File: src/rtl/psg_length_reg_writer_if.sv
// CPU bus for the length-register front end: single-cycle writes plus a
// registered read port with a one-cycle valid strobe.
interface psg_length_reg_writer_if;
    logic       wr_en;
    logic [2:0] wr_addr;
    logic [7:0] wr_data;
    logic       rd_en;
    logic [3:0] rd_addr;
    logic [7:0] rd_data;
    logic       rd_valid;

    modport master (
        output wr_en, wr_addr, wr_data, rd_en, rd_addr,
        input  rd_data, rd_valid
    );

    modport slave (
        input  wr_en, wr_addr, wr_data, rd_en, rd_addr,
        output rd_data, rd_valid
    );
endinterface

File: src/rtl/psg_length_reg_writer.sv
// Register front end for the four PSG length counters: NRx1/NRx4 storage,
// 256 Hz length clock, level-held trigger bits and a shadow of each counter.
module psg_length_reg_writer #(
    parameter int HALF_PERIOD = 32768,
    parameter int CNT_W       = 16
) (
    input  logic                    clock,
    input  logic                    reset_n,
    psg_length_reg_writer_if.slave  bus,
    output logic                    clock_256,
    output logic [31:0]             nrx1,
    output logic [31:0]             nrx4,
    output logic [3:0]              ch_active
);
    typedef enum logic [1:0] {IDLE, ARMED, HELD} trig_state_t;

    localparam logic [CNT_W-1:0] DIV_LAST = CNT_W'(HALF_PERIOD - 1);

    logic [CNT_W-1:0] div_reg;
    logic             clk256_reg;
    logic             div_wrap;
    logic             rise;
    logic             fall;

    assign div_wrap  = (div_reg == DIV_LAST);
    assign rise      = div_wrap & ~clk256_reg;
    assign fall      = div_wrap &  clk256_reg;
    assign clock_256 = clk256_reg;

    always_ff @(posedge clock or negedge reset_n) begin
        if (!reset_n) begin
            div_reg    <= '0;
            clk256_reg <= 1'b0;
        end else if (div_wrap) begin
            div_reg    <= '0;
            clk256_reg <= ~clk256_reg;
        end else begin
            div_reg    <= div_reg + 1'b1;
        end
    end

    generate
        for (genvar gi = 0; gi < 4; gi++) begin : g_ch
            localparam logic [1:0] CH = 2'(gi);

            trig_state_t state_reg;
            logic        trig_reg;
            logic [7:0]  nrx1_reg;
            logic        len_en_reg;
            logic [5:0]  nrx4_lo_reg;
            logic        pend_reg;
            logic [5:0]  cnt_reg;
            logic        wr_nrx1;
            logic        wr_nrx4;

            assign wr_nrx1 = bus.wr_en && (bus.wr_addr == {CH, 1'b0});
            assign wr_nrx4 = bus.wr_en && (bus.wr_addr == {CH, 1'b1});

            always_ff @(posedge clock or negedge reset_n) begin
                if (!reset_n) begin
                    state_reg   <= IDLE;
                    trig_reg    <= 1'b0;
                    nrx1_reg    <= '0;
                    len_en_reg  <= 1'b0;
                    nrx4_lo_reg <= '0;
                    pend_reg    <= 1'b0;
                    cnt_reg     <= '0;
                end else begin
                    // A fresh trigger write always restarts arming; a rise in the
                    // arming cycle itself is ignored because state is still IDLE then.
                    if (wr_nrx4 && bus.wr_data[7]) begin
                        state_reg <= ARMED;
                        trig_reg  <= 1'b1;
                    end else begin
                        case (state_reg)
                            ARMED: if (rise) state_reg <= HELD;
                            HELD: if (fall) begin
                                state_reg <= IDLE;
                                trig_reg  <= 1'b0;
                            end
                            default: ;
                        endcase
                    end

                    if (wr_nrx1) nrx1_reg <= bus.wr_data;
                    if (wr_nrx4) begin
                        len_en_reg  <= bus.wr_data[6];
                        nrx4_lo_reg <= bus.wr_data[5:0];
                    end

                    // Mirrors the length counter: it sees the trigger bit as driven
                    // before this edge, and NRx1=0 wraps to a load of 63.
                    if (rise) begin
                        if (pend_reg || trig_reg)
                            cnt_reg <= nrx1_reg[5:0] - 6'd1;
                        else if (len_en_reg && (cnt_reg != 6'd0))
                            cnt_reg <= cnt_reg - 6'd1;
                    end

                    if ((wr_nrx1 && (bus.wr_data != nrx1_reg)) ||
                        (wr_nrx4 && (bus.wr_data[6] != len_en_reg)))
                        pend_reg <= 1'b1;
                    else if (rise)
                        pend_reg <= 1'b0;
                end
            end

            assign nrx1[8*gi +: 8] = nrx1_reg;
            assign nrx4[8*gi +: 8] = {trig_reg, len_en_reg, nrx4_lo_reg};
            assign ch_active[gi]   = (cnt_reg != 6'd0);
        end
    endgenerate

    logic [4:0] rd_base;
    logic [7:0] rd_mux;

    assign rd_base = {bus.rd_addr[2:1], 3'b000};

    always_comb begin
        rd_mux = 8'h00;
        if (bus.rd_addr[3])
            rd_mux = {4'b0000, ch_active};
        else if (bus.rd_addr[0])
            rd_mux = {1'b1, nrx4[rd_base + 5'd6], 6'b111111};
        else
            rd_mux = nrx1[rd_base +: 8];
    end

    always_ff @(posedge clock or negedge reset_n) begin
        if (!reset_n) begin
            bus.rd_data  <= 8'h00;
            bus.rd_valid <= 1'b0;
        end else begin
            bus.rd_valid <= bus.rd_en;
            if (bus.rd_en) bus.rd_data <= rd_mux;
        end
    end
endmodule

File: src/flat_wrapper.sv
// flat-port wrapper written by rule: the top's interface ports become plain ports
module psg_length_reg_writer_flat 
#(
    parameter int HALF_PERIOD = 32768,
    parameter int CNT_W       = 16
)
  (clock, reset_n, clock_256, nrx1, nrx4, ch_active, bus_wr_en, bus_wr_addr, bus_wr_data, bus_rd_en, bus_rd_addr, bus_rd_data, bus_rd_valid);
  psg_length_reg_writer_if bus_i ();
  input  logic clock;
  input  logic reset_n;
  output logic clock_256;
  output logic [31:0] nrx1;
  output logic [31:0] nrx4;
  output logic [3:0] ch_active;
  input wire logic [$bits(bus_i.wr_en)-1:0] bus_wr_en;
  input wire logic [$bits(bus_i.wr_addr)-1:0] bus_wr_addr;
  input wire logic [$bits(bus_i.wr_data)-1:0] bus_wr_data;
  input wire logic [$bits(bus_i.rd_en)-1:0] bus_rd_en;
  input wire logic [$bits(bus_i.rd_addr)-1:0] bus_rd_addr;
  output wire logic [$bits(bus_i.rd_data)-1:0] bus_rd_data;
  output wire logic [$bits(bus_i.rd_valid)-1:0] bus_rd_valid;
  assign bus_i.wr_en = bus_wr_en;
  assign bus_i.wr_addr = bus_wr_addr;
  assign bus_i.wr_data = bus_wr_data;
  assign bus_i.rd_en = bus_rd_en;
  assign bus_i.rd_addr = bus_rd_addr;
  assign bus_rd_data = bus_i.rd_data;
  assign bus_rd_valid = bus_i.rd_valid;
  psg_length_reg_writer #(.HALF_PERIOD(HALF_PERIOD), .CNT_W(CNT_W)) u_core (.clock(clock), .reset_n(reset_n), .bus(bus_i), .clock_256(clock_256), .nrx1(nrx1), .nrx4(nrx4), .ch_active(ch_active));
endmodule
File: config.mk
export PLATFORM = asap7
export DESIGN_NAME = psg_length_reg_writer_flat
export DESIGN_NICKNAME = d
export VERILOG_FILES = /design/src/rtl/psg_length_reg_writer_if.sv /design/src/rtl/psg_length_reg_writer.sv /design/src/flat_wrapper.sv
export SDC_FILE = /design/constraint.sdc
export NUM_CORES = 1
export LEC_CHECK = 0
export BUFFER_PORTS_ARGS = -buffer_cell BUFx2_ASAP7_75t_R
export CELL_PAD_IN_SITES_DETAIL_PLACEMENT = 1
export CELL_PAD_IN_SITES_GLOBAL_PLACEMENT = 1
export CORE_MARGIN = 1
export CORE_UTILIZATION = 40
export CORNER = BC
export DETAILED_ROUTE_END_ITERATION = 12
export GPL_TIMING_DRIVEN = 0
export HOLD_SLACK_MARGIN = 6.0
export PLACE_DENSITY_LB_ADDON = 0.1
export SYNTH_ARGS = -nofsm -noshare
export SYNTH_HDL_FRONTEND = slang
export SYNTH_SLANG_ARGS = --single-unit
File: constraint.sdc
# times in ps, capacitances in fF
create_clock -name clock -period 235 [get_ports clock]
set_input_delay 47 -clock clock [delete_from_list [all_inputs] [get_ports clock]]
set_output_delay 47 -clock clock [all_outputs]
set_load 1 [all_outputs]
Word level (Yosys, flattened, before mapping)
Index checks and enable logic that the tools add are counted.
{ "word_totals": {"ff_bits": 126, "wordCells": 185, "in_bits": 19, "out_inout_bits": 78} }
{ "op_classes": {"reduce_logical": 69, "eq_ne": 32, "n_mux": 37, "shifts": 1, "n_addsub": 10, "bitwise": 3, "n_lt_le_gt_ge": 1} }
{ "op_table": {"columns": ["op", "count"], "rows": [
  ["6-bit 2-to-1 mux", 8],
  ["6-bit by 1-bit subtractor with 6-bit output, second input constant", 8],
  ["8-bit != test", 4],
  ["2-bit nonzero test", 16],
  ["32-bit by 6-bit indexed part select with 8-bit output", 1],
  ["1-bit logical AND", 24],
  ["3-bit by 1-bit != test with 1-bit output, second input constant", 8],
  ["6-bit nonzero test", 4],
  ["16-bit by 1-bit adder with 16-bit output, second input constant", 1],
  ["16-bit by 15-bit equality test with 1-bit output, second input constant", 1],
  ["16-bit 2-to-1 mux", 1],
  ["8-bit 2-to-1 mux", 2],
  ["2-bit one-hot mux with 2 select lines", 4],
  ["2-bit AND reduction", 8],
  ["1-bit 2-to-1 mux", 15],
  ["3-bit equality test, second input constant", 4],
  ["2-bit 2-to-1 mux", 6],
  ["3-bit AND reduction", 4],
  ["3-bit nonzero test", 4],
  ["2-bit by 1-bit equality test with 1-bit output, second input constant", 4],
  ["2-bit equality test, second input constant", 4],
  ["1-bit logical OR", 8],
  ["3-bit by 2-bit equality test with 1-bit output, second input constant", 2],
  ["5-bit by 6-bit less-than comparator with 1-bit output, second input constant", 1],
  ["7 further kinds", 11]
]} }

Longest topological paths before layout
Gate-level depths: netlist of the first run.
{ "depth": {"depth_word": 5, "depth_mapped": 7, "mapped_depth_nobuf": 5} }

Least setup slack after synthesis of the first run
No wires, ideal clock.
{ "synth_timing": {"path_kind": "register -> register", "from": "register u_core.div_reg[0]", "to": "register u_core.g_ch[0].cnt_reg[0]", "arrival_ps": 218.4, "setup_ps": 5.9, "slack_ps": 10.6, "path_buffers": 2, "path_stages_with_launch": 8, "path_cell_list": "DFFASRHQNx1 OR4x1 BUFx6f OR3x2 BUFx6f AO211x2 OR3x1 OA211x2"} }
{ "synth_between": {"elab_chain_cells": 3} }
{ "synth_rtl": {"columns": ["element", "line_no", "source"], "rows": [
  ["start, declared", "psg_length_reg_writer.sv:19", "logic [CNT_W-1:0] div_reg;"],
  ["start signal, assigned", "psg_length_reg_writer.sv:38", "div_reg <= div_reg + 1'b1;"],
  ["16-bit by 15-bit equality test with 1-bit output", "psg_length_reg_writer.sv:25", "assign div_wrap = (div_reg == DIV_LAST);"],
  ["1-bit AND", "psg_length_reg_writer.sv:26", "assign rise = div_wrap & ~clk256_reg;"],
  ["2-bit AND reduction (no line)", null, null],
  ["end signal, assigned", "psg_length_reg_writer.sv:95", "cnt_reg <= nrx1_reg[5:0] - 6'd1;"],
  ["end signal, assigned", "psg_length_reg_writer.sv:97", "cnt_reg <= cnt_reg - 6'd1;"],
  ["end, declared", "psg_length_reg_writer.sv:52", "logic [5:0] cnt_reg;"]
]} }
Every way passes these cells.
A chain may end at the register's enable or synchronous reset.

Final worst setup path of the first run
{ "layout_timing": {"from": "register u_core.div_reg[0]", "to": "register u_core.g_ch[1].trig_reg"} }
{ "layout_between": {"elab_chain_cells": 4} }
{ "layout_rtl": {"columns": ["element", "line_no", "source"], "rows": [
  ["16-bit by 15-bit equality test with 1-bit output", "psg_length_reg_writer.sv:25", null],
  ["1-bit AND", "psg_length_reg_writer.sv:27", "assign fall = div_wrap & clk256_reg;"],
  ["2-bit nonzero test (no line)", null, null],
  ["2-bit AND reduction (no line)", null, null],
  ["end signal, assigned", "psg_length_reg_writer.sv:62", "trig_reg <= 1'b0;"],
  ["end signal, assigned", "psg_length_reg_writer.sv:73", "trig_reg <= 1'b1;"],
  ["end signal, assigned", "psg_length_reg_writer.sv:79", "trig_reg <= 1'b0;"],
  ["end, declared", "psg_length_reg_writer.sv:47", "logic trig_reg;"]
]} }
Every way passes these cells.

==> run_results.csv, run 1 <==
group,metric,value,unit
status,status,"finished, final reports clean",
sta,tightest_slew,102,ps
drt,ant_nets,0,
layout,nFillCells,1918,
placed_design,placed_cells,1130,
floorplanning,start_util,40.4,%
critical_path,cp-end-kind,"register",
critical_path,arrival,287,ps
layout,drive_gt1_share,35.6,%
sta,slew_viol_final,0,
critical_path,cp_cell_sequence,"OR4x1 -> BUFx6f -> OR3x2 -> BUFx6f -> OR3x2 -> OR3x1 -> AO22x1",
clocking,clock_latency,67,ps
sta,setup_violations,0,
floorplanning,die_w,18.6,um
layout,fin_util,49.6,%
drt,viasPerCell,6.92,
layout,layout_commonest_cell,"BUFx2",
clocking,clk_pin_slew_worst_paths,14,ps
power_and_ir_drop,p_int,1.63,mW
sta,grt_setup_unrepaired,"yes",
critical_path,critPathTopFamily,"simple AND/OR/NAND/NOR gates",
layout,layoutNonFillerInstCount,1194,
power_and_ir_drop,clock_power_share,34.8,%
floorplanning,fp.coreArea,273,sq um
power_and_ir_drop,pwr-share-seq,34.5,%
placed_design,port_buffers,93,
floorplanning,fp-row-count,61,
floorplanning,io_pins,97,
critical_path,slowest_delay,44,ps
floorplanning,die_area,346,sq um
global_route,grt_first_pass_wirelength,4270,um
min_path,hold_path.class,"input port to async pin",
drt,drtIter0Drc,239,
drt,drt-total-wl,2880,um
global_route,grt_pass1_vias,7687,
global_route,grt-ovfl-total,0,
yosys,synth_cells,788,
yosys,synth_cell_types,40,
layout,multi_input_area,53.7,sq um
sta,slew_headroom,68.2,%
power_and_ir_drop,leakage,73.2,nW
clocking,cts_root_buf,"BUFx4",
yosys,yosysWarnings,1,
critical_path,cp_max_fo,6,
layout,regArea,47.8,sq um
global_route,grt_use_m4,2.30,%
yosys,syn_area,110,sq um
sta,fin_worst_skew,7.99,ps
clocking,cts-htree-levels,4,
global_route,grt_use_total,10.0,%
job,drv_cap,0,
layout,largest_reg_flops,32,
clocking,clock_sinks,126,
critical_path,start_kind,"register",
layout,antenna_cells,0,
power_and_ir_drop,p_total,2.52,mW
layout,area_growth_syn_to_layout,22.7,%
floorplanning,die_height,18.6,um
yosys,ys_ff_latch,126,
drt,drt_pass1_iterations,4,
power_and_ir_drop,power_frac_comb,30.7,%
global_route,use_m3,20.7,%
critical_path,r2r_slack,4,ps
yosys,seq_area_frac_synth,43.3,%
layout,nNetsFinal,1078,
global_route,grt_max_degree,56,
yosys,synth_top_flop_cell,"DFFASRHQNx1",
global_route,top_usage_layer,"M2",
drt,vias,8268,
sta,period_needed,231,ps
global_route,m2_usage,23.8,%
sta,finalCritPeriodShare,98.3,%
sta,fmax,4.33,GHz
critical_path,reg2reg_from,"u_core.div_reg[0]",
clocking,cts_tree,"done",
sta,hold_viol_final,0,
drt,drc,0,
critical_path,critPathBufInv,2,
critical_path,required,291,ps
placed_design,routabilityCongestion,0.581,
yosys,avgSynthCellArea,0.140,sq um
critical_path,r2r_end,"u_core.g_ch[1].trig_reg",
layout,layout_common_cells,"145 x BUFx2, 126 x DFFASRHQNx1, 126 x TIEHIx1",
yosys,ys_async_sr_fraction,100,%
clocking,clock_path_buffers,2,
placed_design,hpwl,2090,um
critical_path,critical_path_class,"register to register",
critical_path,r2r_cells,7,
power_and_ir_drop,peakVddDrop,0.00736,V
power_and_ir_drop,p_sw,0.888,mW
power_and_ir_drop,swShare,35.3,%
clocking,cts_buffers,17,
power_and_ir_drop,power.density,18600,nW/um^2
critical_path,cp_slowest_cell,"DFFASRHQNx1",
drt,wl_per_cell,2.41,um
==> stage by stage <==
stage          area (sq um)  hold slack, ps  TNS, ps  setup slack [ps]
2_1_floorplan           116            30.1        0              10.6
3_3_place_gp            126            38.6    -27.4             -8.85
3_5_place_dp            127            38.5    -28.7             -8.97
4_1_cts                 134            6.38   -0.824            -0.824
5_1_grt                 135            11.9    -3.99             -1.73
6_report                135            12.8        0              3.97
==> cell usage after synthesis (3+ instances only) <==
master | count | area, sq um
AOI22x1 | 3 | 0.437
OR4x1 | 9 | 0.919
BUFx6f | 4 | 0.583
AO211x2 | 3 | 0.700
AO32x1 | 3 | 0.350
OR3x2 | 3 | 0.306
XNOR2x2 | 42 | 6.74
AND3x1 | 31 | 2.71
OR2x2 | 6 | 0.525
OA21x2 | 31 | 3.16
AOI211x1 | 3 | 0.525
AND4x1 | 19 | 1.94
NOR2x1 | 59 | 5.16
BUFx2 | 47 | 3.43
OAI21x1 | 10 | 1.17
NAND2x1 | 49 | 4.29
AO21x1 | 92 | 8.05
BUFx3 | 4 | 0.350
XOR2x2 | 16 | 2.57
AND2x2 | 29 | 2.54
AO221x1 | 11 | 1.60
INVx1 | 103 | 4.51
OA211x2 | 23 | 2.68
OA31x2 | 3 | 0.656
AO22x1 | 5 | 0.656
OR3x1 | 21 | 1.84
AOI21x1 | 15 | 1.75
DFFASRHQNx1 | 126 | 47.8
==> kinds of logic after synthesis <==
group	count (synthesis)	synth area share, %
flip-flops	126	43.3
AO/OA/AOI/OAI	207	20.5
buffers and inverters	159	8.09
XOR/XNOR	58	8.43
other	1	0.0397
AND/OR/NAND/NOR	237	19.6
==> how the worst max path moves through the flow <==
stage	from	to	slack, ps	cells past startpoint
finish	u_core.div_reg[0]	u_core.g_ch[1].trig_reg	4	7
global route	u_core.div_reg[0]	u_core.g_ch[1].trig_reg	-2	7
CTS	u_core.div_reg[3]	u_core.g_ch[0].cnt_reg[0]	-0.8	7
detailed placement	u_core.div_reg[0]	u_core.g_ch[0].cnt_reg[0]	-9	7
global placement	u_core.div_reg[0]	u_core.g_ch[0].cnt_reg[0]	-9	7
floorplan	u_core.div_reg[0]	u_core.g_ch[0].cnt_reg[0]	11	7
==> routing by layer <==
| layer | vias up | part of all wire (%) | wire [um] |
|---|---|---|---|
| M1 | 3042 | - | - |
| M2 | 4769 | 41 | 1180 |
| M3 | 383 | 49 | 1420 |
| M4 | 70 | 6.9 | 198 |
| M5 | 2 | 2.4 | 70 |
| M6 | 2 | 0 | 0 |
| M7 | - | 0.17 | 5 |
==> final cells by class <==
cell class | instances | area share [%]
Buffer | 55 | 3.22
Clock inverter | 15 | 1.63
Tap cell | 122 | 2.63
Clock buffer | 17 | 2.49
Timing Repair Buffer | 127 | 7.59
Inverter | 104 | 3.38
Multi-Input combinational cell | 502 | 39.7
Tie cell | 126 | 4.07
Sequential cell | 126 | 35.3
==> power groups by stage <==
stage               clock (mW)  combinational, mW  sequential [mW]
floorplan                    0              0.582            0.853
global placement             0              0.760            0.887
detailed placement           0              0.770            0.881
CTS                      0.881              0.774            0.869
global route             0.909              0.809            0.875
finish                   0.875              0.772            0.868
==> repair_timing <==
action                                  CTS  global route
setup buffers                             9            16
endpoints found under the setup margin   16            13
hold buffers                              5             1
gates cloned                              0             1
endpoints found under the hold margin    27             1
pin swaps                                 2             4
resized for setup                         2             3
==> worst reg2reg max path, stage by stage, from the launching register on <==
cell and delay [ps]:
DFFASRHQNx1 44, OR4x1 31, BUFx6f 16, OR3x2 34, BUFx6f 22, OR3x2 31
OR3x1 24, AO22x1 21
Note: power is estimated with default switching activity, not from simulation.
==> run 2, diff against run 1 <==
Settings changed: CAP_MARGIN set to 30, PLACE_DENSITY_LB_ADDON 0.1 to 0.25, REMOVE_ABC_BUFFERS set to 1.
==> run_results.csv, run 2 (same netlist as run 1, synthesis figures left out) <==
group,metric,value,unit
drt,viasPerCell,6.99,
sta,tns,0,ps
critical_path,arrival,287,ps
critical_path,cp_cell_sequence,"OR2x4 -> OR5x2 -> OR3x2 -> OR3x1 -> OA211x2",
placed_design,dpl_cell_area,123,sq um
layout,nFillCells,1825,
drt,ant_nets,0,
placed_design,port_buffers,96,
global_route,grt_first_pass_wirelength,4010,um
clocking,clock_latency,63,ps
critical_path,cp_max_fo,7,
sta,tightest_slew,131,ps
critical_path,start_kind,"register",
floorplanning,io_pins,97,
clocking,clk_pin_slew_worst_paths,12,ps
power_and_ir_drop,power.density,19300,nW/um^2
sta,fmax,4.33,GHz
critical_path,critPathTopFamily,"simple AND/OR/NAND/NOR gates",
sta,setup_violations,0,
power_and_ir_drop,leakage,68.2,nW
critical_path,cp-end-kind,"register",
power_and_ir_drop,peakVddDrop,0.00664,V
global_route,grt_use_total,9.31,%
layout,antenna_cells,0,
layout,regArea,47.8,sq um
drt,drtIter0Drc,174,
floorplanning,die_area,346,sq um
clocking,cts_buffers,17,
critical_path,cp_slowest_cell,"OR5x2",
min_path,hold_path.class,"input port to async pin",
layout,drive_gt1_share,31.8,%
drt,drt-total-wl,2620,um
sta,fin_worst_skew,4.11,ps
job,drv_cap,0,
sta,slew_headroom,59.1,%
floorplanning,die_w,18.6,um
drt,wl_per_cell,2.31,um
sta,hold_viol_final,0,
placed_design,hpwl,1880,um
clocking,cts-htree-levels,4,
floorplanning,fp-row-count,61,
layout,area_growth_syn_to_layout,18.3,%
drt,drt_pass1_iterations,4,
critical_path,critPathBufInv,0,
layout,layout_common_cells,"126 x DFFASRHQNx1, 126 x TIEHIx1, 103 x INVx1",
clocking,clock_path_buffers,2,
layout,post-route-cell-area,130,sq um
drt,drc,0,
layout,multi_input_area,53.7,sq um
drt,vias,7926,
placed_design,routabilityCongestion,0.538,
clocking,cts_tree,"done",
floorplanning,fp.coreArea,273,sq um
floorplanning,die_height,18.6,um
clocking,cts_root_buf,"BUFx4",
layout,nNetsFinal,1018,
sta,finalCritPeriodShare,98.4,%
global_route,grt_pass1_vias,7310,
floorplanning,start_util,40.4,%
status,status,"finished, final reports clean",
power_and_ir_drop,p_total,2.51,mW
critical_path,required,291,ps
layout,largest_reg_flops,32,
sta,slew_viol_final,0,
global_route,grt-ovfl-total,0,
sta,period_needed,231,ps
critical_path,critical_path_class,"register to register",
clocking,clock_sinks,126,
global_route,grt_max_degree,56,
critical_path,slowest_delay,53,ps
[run 2: repair_timing]
item / 4_1_cts / 5_1_grt
gates resized for setup: 4 / 1
endpoints found under the hold margin: 33 / 0
endpoints found under the setup margin: 24 / 6
pin swaps: 3 / 3
setup buffers: 10 / 9
hold buffers: 5 / 0
[run 2: final timing paths]
| check | endpoint | start | slack [ps] | cells after the start |
|---|---|---|---|---|
| max in group asynchronous | u_core.g_ch[2].cnt_reg[1] | reset_n | 128 | 5 |
| min reg2reg | u_core.bus.rd_data[3] | u_core.bus.rd_data[3] | 38 | 1 |
| min in group clock | u_core.bus.rd_data[0] | bus_rd_addr[3] | 13 | 3 |
| max | u_core.g_ch[2].cnt_reg[0] | u_core.div_reg[11] | 4 | 5 |
| min | u_core.g_ch[3].cnt_reg[4] | reset_n | 11 | 3 |
| max reg2reg | u_core.g_ch[2].cnt_reg[0] | u_core.div_reg[11] | 4 | 5 |
[run 2: tightest hold or removal path: stages]
cell,delay (ps)
BUFx2,10
BUFx2,11
BUFx3,23
[run 2: metrics by stage]
step	instances	setup WS, ps	hold slack (ps)	utilization, %
CTS	1125	1.43	10.8	47.5
global placement	1076	-18.2	38.2	44.7
floorplan	858	4.21	30.1	-
global route	1134	-0.365	10.7	47.8
detailed placement	1078	-18.3	38.6	44.9
finish	1134	3.84	11.5	47.8
[run 2: cell type report]
cell class              count  area share [%]
tie cells                 126            4.22
inverters                 104            3.50
clock buffers              20            3.07
well taps                 122            2.73
multi-input cells         502            41.2
repair buffers            122            7.47
clock inverters            12            1.23
flip-flops and latches    126            36.6
[run 2: report_power, final]
group | switching, mW | internal, mW
logic | 0.305 | 0.408
registers | 0.145 | 0.744
clock network | 0.398 | 0.515
[run 2: layer usage]
layer / vias up / global-route usage, % / routed length [um]
M6: 0 / 0 / 0
M5: 0 / 1.76 / 53
M2: 4574 / 21.4 / 1040
M1: 2922 / - / -
M4: 74 / 3.02 / 201
M3: 356 / 19.4 / 1320
M7: - / 0 / 0
==> run 3, diff against run 2 <==
Settings changed: SLEW_MARGIN set to 20.
Clock period 235 ps to 280 ps, I/O delays scaled along.
==> run_results.csv, run 3 (same netlist as run 1, synthesis figures left out) <==
group,metric,value,unit
critical_path,r2r_cells,5,
critical_path,cp_slowest_cell,"OR5x1",
power_and_ir_drop,power.density,16400,nW/um^2
power_and_ir_drop,p_total,2.11,mW
clocking,cts_root_buf,"BUFx4",
layout,layout_common_cells,"126 x DFFASRHQNx1, 126 x TIEHIx1, 103 x INVx1",
critical_path,r2r_end,"u_core.g_ch[2].cnt_reg[0]",
critical_path,crit_top_cell,"OR3x2",
global_route,grt_use_total,9.24,%
sta,tightest_slew,131,ps
critical_path,critPathTopFamily,"simple AND/OR/NAND/NOR gates",
clocking,cts_tree,"done",
critical_path,cp_cell_sequence,"OR3x2 -> OR5x1 -> OR3x2 -> OR3x1 -> OA211x2",
floorplanning,die_w,18.6,um
drt,vias,7852,
critical_path,start_kind,"register",
global_route,grt-ovfl-total,0,
critical_path,arrival,313,ps
status,status,"finished, final reports clean",
floorplanning,die_area,346,sq um
critical_path,r2r_slack,23,ps
critical_path,reg2reg_from,"u_core.div_reg[12]",
floorplanning,start_util,40.4,%
drt,drt_pass1_iterations,3,
floorplanning,fp.coreArea,273,sq um
drt,drt-total-wl,2590,um
drt,drtIter0Drc,175,
sta,finalCritPeriodShare,91.8,%
clocking,cts_buffers,17,
sta,grt_setup_unrepaired,"no",
sta,whs,12.0,ps
clocking,clk_pin_slew_worst_paths,12,ps
drt,ant_nets,0,
sta,setup_slack,23.1,ps
clocking,clock_latency,63,ps
sta,fmax,3.89,GHz
critical_path,required,336,ps
layout,nNetsFinal,996,
layout,regArea,47.8,sq um
layout,antenna_cells,0,
critical_path,worstSetupStartpoint,"u_core.div_reg[12]",
power_and_ir_drop,leakage,64.8,nW
sta,fin_worst_skew,4.31,ps
layout,area_growth_syn_to_layout,16.4,%
sta,tns,0,ps
clocking,cts-htree-levels,4,
layout,nFillCells,1807,
critical_path,slowest_delay,60,ps
drt,viasPerCell,7.06,
sta,slew_viol_final,0,
sta,slew_headroom,59.0,%
clocking,clock_sinks,126,
critical_path,critical_path_class,"register to register",
sta,setup_violations,0,
placed_design,dpl_cell_area,123,sq um
floorplanning,io_pins,97,
clocking,clock_path_buffers,2,
layout,fin_util,47.0,%
layout,drive_gt1_share,30.0,%
power_and_ir_drop,peakVddDrop,0.00553,V
placed_design,placed_cells,1078,
floorplanning,die_height,18.6,um
layout,largest_reg_flops,32,
floorplanning,fp-row-count,61,
placed_design,hpwl,1880,um
min_path,hold_path.class,"input port to async pin",
layout,post-route-cell-area,128,sq um
critical_path,critPathBufInv,0,
critical_path,cp_max_fo,7,
global_route,grt_first_pass_wirelength,3980,um
drt,wl_per_cell,2.32,um
placed_design,place_ws,26.7,ps
layout,layoutNonFillerInstCount,1112,
clocking,cts_setup_buffers,0,
layout,multi_input_area,53.6,sq um
placed_design,port_buffers,96,
critical_path,cp-end-kind,"register",
global_route,grt_pass1_vias,7260,
drt,drc,0,
sta,hold_viol_final,0,
global_route,grt_max_degree,57,
sta,period_needed,257,ps
job,drv_cap,0,
placed_design,routabilityCongestion,0.538,
==> run 3: changes by cell type in the layout (fill, tap and decap cells not counted), sizes merged <==
cell	previous run	this run
BUF	142	120
==> run 3: where the power goes <==
group / switching (mW) / internal, mW
Combinational: 0.256 / 0.342
Clock: 0.333 / 0.432
Sequential: 0.122 / 0.624
==> run 3: cell type report <==
cell class	count	share of cell area (%)
multi-input cells	502	41.7
flip-flops and latches	126	37.2
repair buffers	100	6.09
tie cells	126	4.29
inverters	104	3.55
clock buffers	20	3.12
well taps	122	2.77
clock inverters	12	1.25
==> run 3: what timing repair did <==
action                                 4_1_cts  5_1_grt
hold buffers                                 2        0
endpoints found under the hold margin       20        0
resized for setup                            0        0
==> run 3: metal layers <==
layer  wire (um)  track usage (%)  share of wire (%)  vias to the layer above
M7             0                0                  0                        -
M6             0                0                  0                        0
M5            54             1.78                2.1                        0
M4           208             3.01                8.0                       68
M3          1300             19.2                 50                      356
M2          1020             21.2                 39                     4550
M1             -                -                  -                     2878
==> run 3: worst max-delay path by stage <==
| stage | depth (start not counted) | endpoint | slack, ps |
|---|---|---|---|
| 3_5_place_dp | 5 | u_core.g_ch[2].cnt_reg[0] | 27 |
| 4_1_cts | 5 | u_core.g_ch[2].cnt_reg[0] | 23 |
| 2_1_floorplan | 5 | u_core.g_ch[2].cnt_reg[0] | 49 |
| 6_report | 5 | u_core.g_ch[2].cnt_reg[0] | 23 |
| 5_1_grt | 5 | u_core.g_ch[2].cnt_reg[0] | 17 |
| 3_3_place_gp | 5 | u_core.g_ch[2].cnt_reg[0] | 27 |
